### config.mk
export PLATFORM = ihp-sg13g2
export DESIGN_NAME = pc_top
export DESIGN_NICKNAME = d
export VERILOG_FILES = /design/src/rtl/pc_top.sv
export SDC_FILE = /design/constraint.sdc
export NUM_CORES = 1
export LEC_CHECK = 0
export BUFFER_PORTS_ARGS = -buffer_cell sg13g2_buf_2
export CORE_AREA = 20 20 83 86
export DETAILED_ROUTE_END_ITERATION = 16
export DIE_AREA = 0 0 103 106
export GPL_TIMING_DRIVEN = 0
export PLACE_DENSITY = 0.31
export SYNTH_ARGS = -nofsm -noshare
export SYNTH_HDL_FRONTEND = slang
export SYNTH_SLANG_ARGS = --single-unit
export TNS_END_PERCENT = 100
### constraint.sdc
create_clock -name clock -period 1 [get_ports clock]
set_clock_uncertainty 0.2 [all_clocks]
set_input_delay 0.1 -clock clock [delete_from_list [all_inputs] [get_ports clock]]
set_output_delay 0.1 -clock clock [all_outputs]
set_load 0.05 [all_outputs]
### src/rtl/pc_top.sv
// Program counter for the board datapath: load, PC-relative branch,
// sequential advance or hold, with the current PC shown on the LEDs.
module pc_top #(
    parameter int PC_WIDTH = 6,
    parameter int STEP     = 4
) (
    input  logic                clock,
    input  logic                reset_n,
    input  logic [3:0]          buttons,
    input  logic [1:0]          switches,
    output logic [PC_WIDTH-1:0] leds
);

    localparam logic [PC_WIDTH-1:0] STEP_V = PC_WIDTH'(STEP);

    logic [PC_WIDTH-1:0] r_pc;
    logic [PC_WIDTH-1:0] w_inc;
    logic [PC_WIDTH-1:0] w_off;
    logic [PC_WIDTH-1:0] w_branch;
    logic [PC_WIDTH-1:0] w_load;
    logic [PC_WIDTH-1:0] w_next;
    logic                w_ld;
    logic                w_br;
    logic                w_cnt;

    assign w_ld  = switches[0];
    assign w_br  = switches[1];
    assign w_cnt = buttons[2];

    // Offset is in words, zero-extended; all sums wrap modulo 2**PC_WIDTH.
    assign w_inc    = r_pc + STEP_V;
    assign w_off    = {{(PC_WIDTH-2){1'b0}}, buttons[1:0]} << 2;
    assign w_branch = w_inc + w_off;
    assign w_load   = {buttons[3], {(PC_WIDTH-1){1'b0}}};

    always_comb begin
        w_next = r_pc;
        if (w_ld) begin
            w_next = w_load;
        end else if (w_br) begin
            w_next = w_branch;
        end else if (w_cnt) begin
            w_next = w_inc;
        end
    end

    always_ff @(posedge clock or negedge reset_n) begin
        if (!reset_n) begin
            r_pc <= '0;
        end else begin
            r_pc <= w_next;
        end
    end

    assign leds = r_pc;

endmodule

==> flow_metrics.py, run 1 <==
metrics = {
    "outcome": {
        "status": "complete, but fails checks",
        "violations": "setup timing",
    },
    "grt": {
        "grt_util_all_layers_pct": 1.82,
        "grt-ovfl-total": 0,
        "grt_pass1_wl_um": 1970,
        "grt_pass1_vias": 313,
        "grt_max_degree": 8,
        "antenna_found_initial": 0,
    },
    "critical_path": {
        "end_kind": "register",
        "critical_path_arrival_ns": 0.85,
        "worst-endpoint-required_ns": 0.82,
        "path_max_fanout": 6,
        "critPathLaunchType": "register",
        "crit_type": "register to register",
    },
    "route": {
        "drt-total-wl_um": 1200,
        "drtAntennaViolNets": 0,
        "via_per_inst": 4.98,
        "num_vias": 279,
        "drcViolationCount": 0,
        "wl_per_cell_um": 21.5,
        "drtIter0Drc": 10,
        "dr.pass1.iters": 4,
    },
    "clock_tree": {
        "ctsResizeCount": 0,
        "cts_inserted_buffers": 3,
        "path_clk_slew_ns": 0.04,
        "cts_num_sinks": 4,
        "tritoncts": "built",
        "clk_latency_ns": 0.14,
        "htreeDepth": 1,
        "clock_path_buffers": 2,
        "cts_root_buffer": "buf_2",
    },
    "timing": {
        "finalHoldViolCount": 0,
        "drv_fanout": 0,
        "finalCriticalPeriod_ns": 1.03,
        "grt_setup_unrepaired": "yes",
        "report.final.slew_viol_count": 0,
        "max_freq_mhz": 974,
        "worst_slack_ns": -0.0267,
        "holdWs_ns": 0.0117,
        "setup_viol": 1,
        "tightest_slew_ns": 0.146,
        "maxSlewHeadroom_pct": 94.2,
        "fin_crit_sh_pct": 103,
    },
    "cells_and_area": {
        "antennaDiodeCount": 0,
        "layout-drive-gt1-share_pct": 35.7,
        "finalNetCount": 65,
        "seqCellArea_um2": 200,
        "fin_cells": 56,
        "area_growth_pct": 42.0,
        "post-route-util_pct": 18.8,
        "num-fill-cells": 291,
        "multiInputGateArea_um2": 276,
        "largest_register_ffs": 4,
    },
    "synthesis": {
        "synth_xor_area_share_pct": 5.80,
        "yosys.area_share.simple_pct": 27.5,
        "ys_seq_elements": 4,
        "synth_top_area_share_pct": 39.1,
        "synth_compound_area_share_pct": 13.8,
        "synth.most_common_cell": "nor2_1",
        "synthTopCellsByArea": "dfrbpq_1 (39%), mux2_1 (7.2%), nor2_1 (7.2%)",
        "synth_comb_area_leader": "simple AND/OR/NAND/NOR gates",
        "synth_ff_type": "dfrbpq_1",
        "synthCells": 34,
        "synth_largest_area_cell": "dfrbpq_1",
        "yosysWarningCount": 1,
        "synth_mux_area_share_pct": 7.25,
        "synthDistinctLibCells": 16,
        "synth_commonest_cells": "nor2_1 (5), dfrbpq_1 (4), nor3_1 (3)",
        "ys_seq_area_share_pct": 39.1,
        "synth_area_um2": 501,
        "syn-mean-instance-area_um2": 14.7,
    },
    "die": {
        "die_area_um2": 10900,
        "start_util_pct": 13.3,
        "tapCellCount": 0,
        "io_pins": 14,
        "die_h_um": 106,
        "core.rowCount": 16,
        "die_x_um": 103,
        "core_area_um2": 3770,
    },
    "placed_design": {
        "port_buffers": 11,
        "dp.cells": 46,
        "routabilityCongestion": 0.472,
        "hpwl_um": 981,
    },
    "power_and_ir_drop": {
        "power_mw": 0.525,
        "irDropWorstVdd_v": 0.00123,
        "p_per_area_nw_per_um2": 738,
        "leakage_nw": 191,
    },
    "hold_path": {
        "hp-class": "input port to register",
    },
    "job": {
        "max-cap-violations": 0,
    },
}
-- stage by stage --
stage	instance area [µm²]	setup TNS, ns	worst slack [ns]
after floorplan	515	-0.0589	-0.0200
after global placement	615	-0.0345	-0.0337
after detailed placement	615	-0.0530	-0.0530
after CTS	697	-0.0407	-0.0407
after global routing	711	-0.233	-0.0818
final	711	-0.0267	-0.0267
-- what timing repair did --
item                       in CTS  in global routing
setup endpoints to repair       2                  3
hold endpoints to repair        6                  0
pin swaps                       1                  3
setup buffers                   2                  2
gates cloned                    0                  0
hold buffers                    2                  0
-- critical path: stages (launching register included) --
cell	delay (ns)
dfrbpq_2	0.21
buf_1	0.08
nor2_2	0.03
mux2_1	0.11
a22oi_1	0.10
mux2_1	0.18
-- logic make-up after synthesis --
family,count (synthesis)
XOR/XNOR,2
AND/OR/NAND/NOR,15
flip-flops,4
AO/OA/AOI/OAI,6
other,1
multiplexers,2
buffers and inverters,4
-- cell usage in the layout (no fill, tap or decap) --
cell and instances:
inv_1 2, a21oi_2 2, dfrbpq_2 2, xnor2_1 2, nor2_2 1, tielo 2, nor4_2 1, dlygate4sd3_1 2
a22oi_1 2, nor2_1 4, nand2_1 1, nor2b_1 2, dfrbpq_1 2, mux2_1 2, nand2b_1 2, o21ai_1 2
buf_2 14, nor3_1 3, buf_1 7, nand3_1 1
-- final timing paths --
check,slack (ns),start,depth (start not counted),end
worst max-delay path,-0.03,leds[2],5,leds[3]
worst min-delay path,0.01,buttons[3],3,leds[5]
worst max register to register,-0.03,leds[2],5,leds[3]
worst min register to register,0.15,leds[4],2,leds[4]
max in group asynchronous,0.25,reset_n,2,leds[2]
min in group asynchronous,0.32,reset_n,2,leds[5]
-- final cells by class --
| type | count | share of cell area [%] |
|---|---|---|
| multi-input cells | 25 | 38.8 |
| plain buffers | 2 | 2.04 |
| repair buffers | 17 | 22.7 |
| clock buffers | 4 | 4.85 |
| tie cells | 2 | 2.04 |
| flip-flops and latches | 4 | 28.1 |
| inverters | 2 | 1.53 |
-- where the power goes --
part / switching, mW / internal (mW) / total (mW)
Combinational: 0.0861 / 0.0613 / 0.147
Clock: 0.0455 / 0.0698 / 0.115
Sequential: 0.0159 / 0.246 / 0.262
Total: 0.148 / 0.377 / 0.525
-- layer usage --
metal / track usage (%) / vias up / wire (µm)
Metal3: 3.19 / 2 / 540
Metal4: 0 / 0 / 29
Metal5: 0 / - / 0
Metal2: 4.23 / 119 / 633
Metal1: - / 158 / -
Note: power is estimated with default switching activity, not from simulation.
==> run 2: changes to the inputs <==
--- a/config.mk
+++ b/config.mk
@@ -10,7 +10,7 @@
 export DETAILED_ROUTE_END_ITERATION = 16
 export DIE_AREA = 0 0 103 106
 export GPL_TIMING_DRIVEN = 0
-export PLACE_DENSITY = 0.31
+export PLACE_DENSITY = 0.3
 export SYNTH_ARGS = -nofsm -noshare
 export SYNTH_HDL_FRONTEND = slang
 export SYNTH_SLANG_ARGS = --single-unit
==> flow_metrics.py, run 2 (synthesized netlist as in run 1, its figures left out) <==
metrics = {
    "outcome": {
        "status": "finished, final reports clean",
    },
    "timing": {
        "drv_fanout": 0,
        "finalCriticalPeriod_ns": 0.978,
        "fin_setup_tns_ns": 0,
        "finalHoldViolCount": 0,
        "tightest_slew_ns": 0.186,
        "report.final.slew_viol_count": 0,
        "grt_setup_unrepaired": "yes",
        "holdWs_ns": 0.0722,
        "setup_viol": 0,
        "fin_crit_sh_pct": 97.8,
        "max_freq_mhz": 1020,
        "maxSlewHeadroom_pct": 92.6,
    },
    "route": {
        "wl_per_cell_um": 21.2,
        "via_per_inst": 4.87,
        "num_vias": 263,
        "drt-total-wl_um": 1140,
        "drtAntennaViolNets": 0,
        "dr.pass1.iters": 2,
        "drcViolationCount": 0,
        "drtIter0Drc": 8,
    },
    "clock_tree": {
        "path_clk_slew_ns": 0.04,
        "tritoncts": "built",
        "clock_path_buffers": 2,
        "htreeDepth": 1,
        "cts_root_buffer": "buf_2",
        "cts_inserted_buffers": 3,
        "clk_latency_ns": 0.14,
        "cts_num_sinks": 4,
    },
    "grt": {
        "grt_pass1_wl_um": 1780,
        "grt_util_all_layers_pct": 1.70,
        "antenna_found_initial": 0,
        "grt-ovfl-total": 0,
        "grt_max_degree": 9,
        "grt_pass1_vias": 303,
    },
    "die": {
        "start_util_pct": 13.3,
        "die_area_um2": 10900,
        "core_area_um2": 3770,
        "core.rowCount": 16,
        "die_h_um": 106,
        "die_x_um": 103,
        "tapCellCount": 0,
        "io_pins": 14,
    },
    "cells_and_area": {
        "largest_register_ffs": 4,
        "antennaDiodeCount": 0,
        "layout-drive-gt1-share_pct": 38.9,
        "post-route-util_pct": 18.9,
        "final_cell_mix": "buf_2 (14), nor2_1 (4), buf_1 (4)",
        "layout_commonest_cell": "buf_2",
        "finalNetCount": 63,
        "area_growth_pct": 42.4,
    },
    "hold_path": {
        "hp-class": "input port to register",
    },
    "critical_path": {
        "worst-endpoint-required_ns": 0.82,
        "critical_path_arrival_ns": 0.80,
        "path_max_fanout": 8,
        "critPathLaunchType": "input port",
        "end_kind": "register",
        "crit_type": "input port to register",
    },
    "placed_design": {
        "routabilityCongestion": 0.471,
        "port_buffers": 11,
    },
    "power_and_ir_drop": {
        "p_per_area_nw_per_um2": 733,
        "irDropWorstVdd_v": 0.00203,
        "leakage_nw": 192,
    },
    "job": {
        "max-cap-violations": 0,
    },
}
==> run 2: cell types whose count changed in the layout (fill, tap and decap cells not counted), sizes merged <==
cell and delta:
buf -3, dlygate4sd3 +1
==> run 2: final cells by class <==
type | instances | area (µm²)
sequential | 4 | 200
buffer | 2 | 14.5
timing repair buffer | 15 | 156
clock buffer | 4 | 34.5
inverter | 2 | 10.9
fill | 283 | 3060
multi-input combinational | 25 | 283
tie | 2 | 14.5
==> run 2: metrics by stage <==
step / worst slack, ns / power [mW] / cell area, µm² / cells
6_report: 0.0215 / 0.523 / 713 / 54
5_1_grt: -0.0519 / 0.556 / 713 / 54
4_1_cts: -0.00441 / 0.527 / 713 / 54
3_5_place_dp: -0.0375 / 0.402 / 615 / 46
3_3_place_gp: -0.0325 / 0.403 / 615 / 46
2_1_floorplan: -0.0200 / 0.355 / 515 / 35
==> run 2: timing repair <==
item / in CTS / in global routing
endpoints found under the setup margin: 2 / 3
hold buffers: 3 / 0
cloned: 0 / 0
setup buffers: 1 / 0
pin swaps: 2 / 2
endpoints found under the hold margin: 7 / 0
resized for setup: 1 / 0
==> run 2: critical path, stage by stage <==
cell	delay (ns)
dlygate4sd3_1	0.36
buf_2	0.11
nor3_1	0.11
nand2_1	0.07
nand3_1	0.05
==> run 2: path summary, 6_finish.rpt <==
check / start / to / slack (ns) / cells after the start
worst max-delay path: switches[0] / leds[5] / 0.02 / 5
worst min-delay path: switches[1] / leds[4] / 0.07 / 5
min in group asynchronous: reset_n / leds[5] / 0.32 / 2
worst max register to register: leds[2] / leds[5] / 0.02 / 4
max in group asynchronous: reset_n / leds[3] / 0.26 / 2
worst min register to register: leds[4] / leds[4] / 0.15 / 2
==> run 2: where the power goes <==
group / switching, mW / total, mW / internal (mW)
Sequential: 0.0175 / 0.264 / 0.246
Clock: 0.0451 / 0.115 / 0.0698
Combinational: 0.0837 / 0.144 / 0.0602
Total: 0.146 / 0.523 / 0.376
==> run 2: routing by layer <==
metal   track usage (%)  routed length (µm)  vias up
Metal3             3.23                 592        0
Metal5                0                   0        -
Metal2             3.59                 551      108
Metal1                -                   -      155
Metal4                0                   0        0
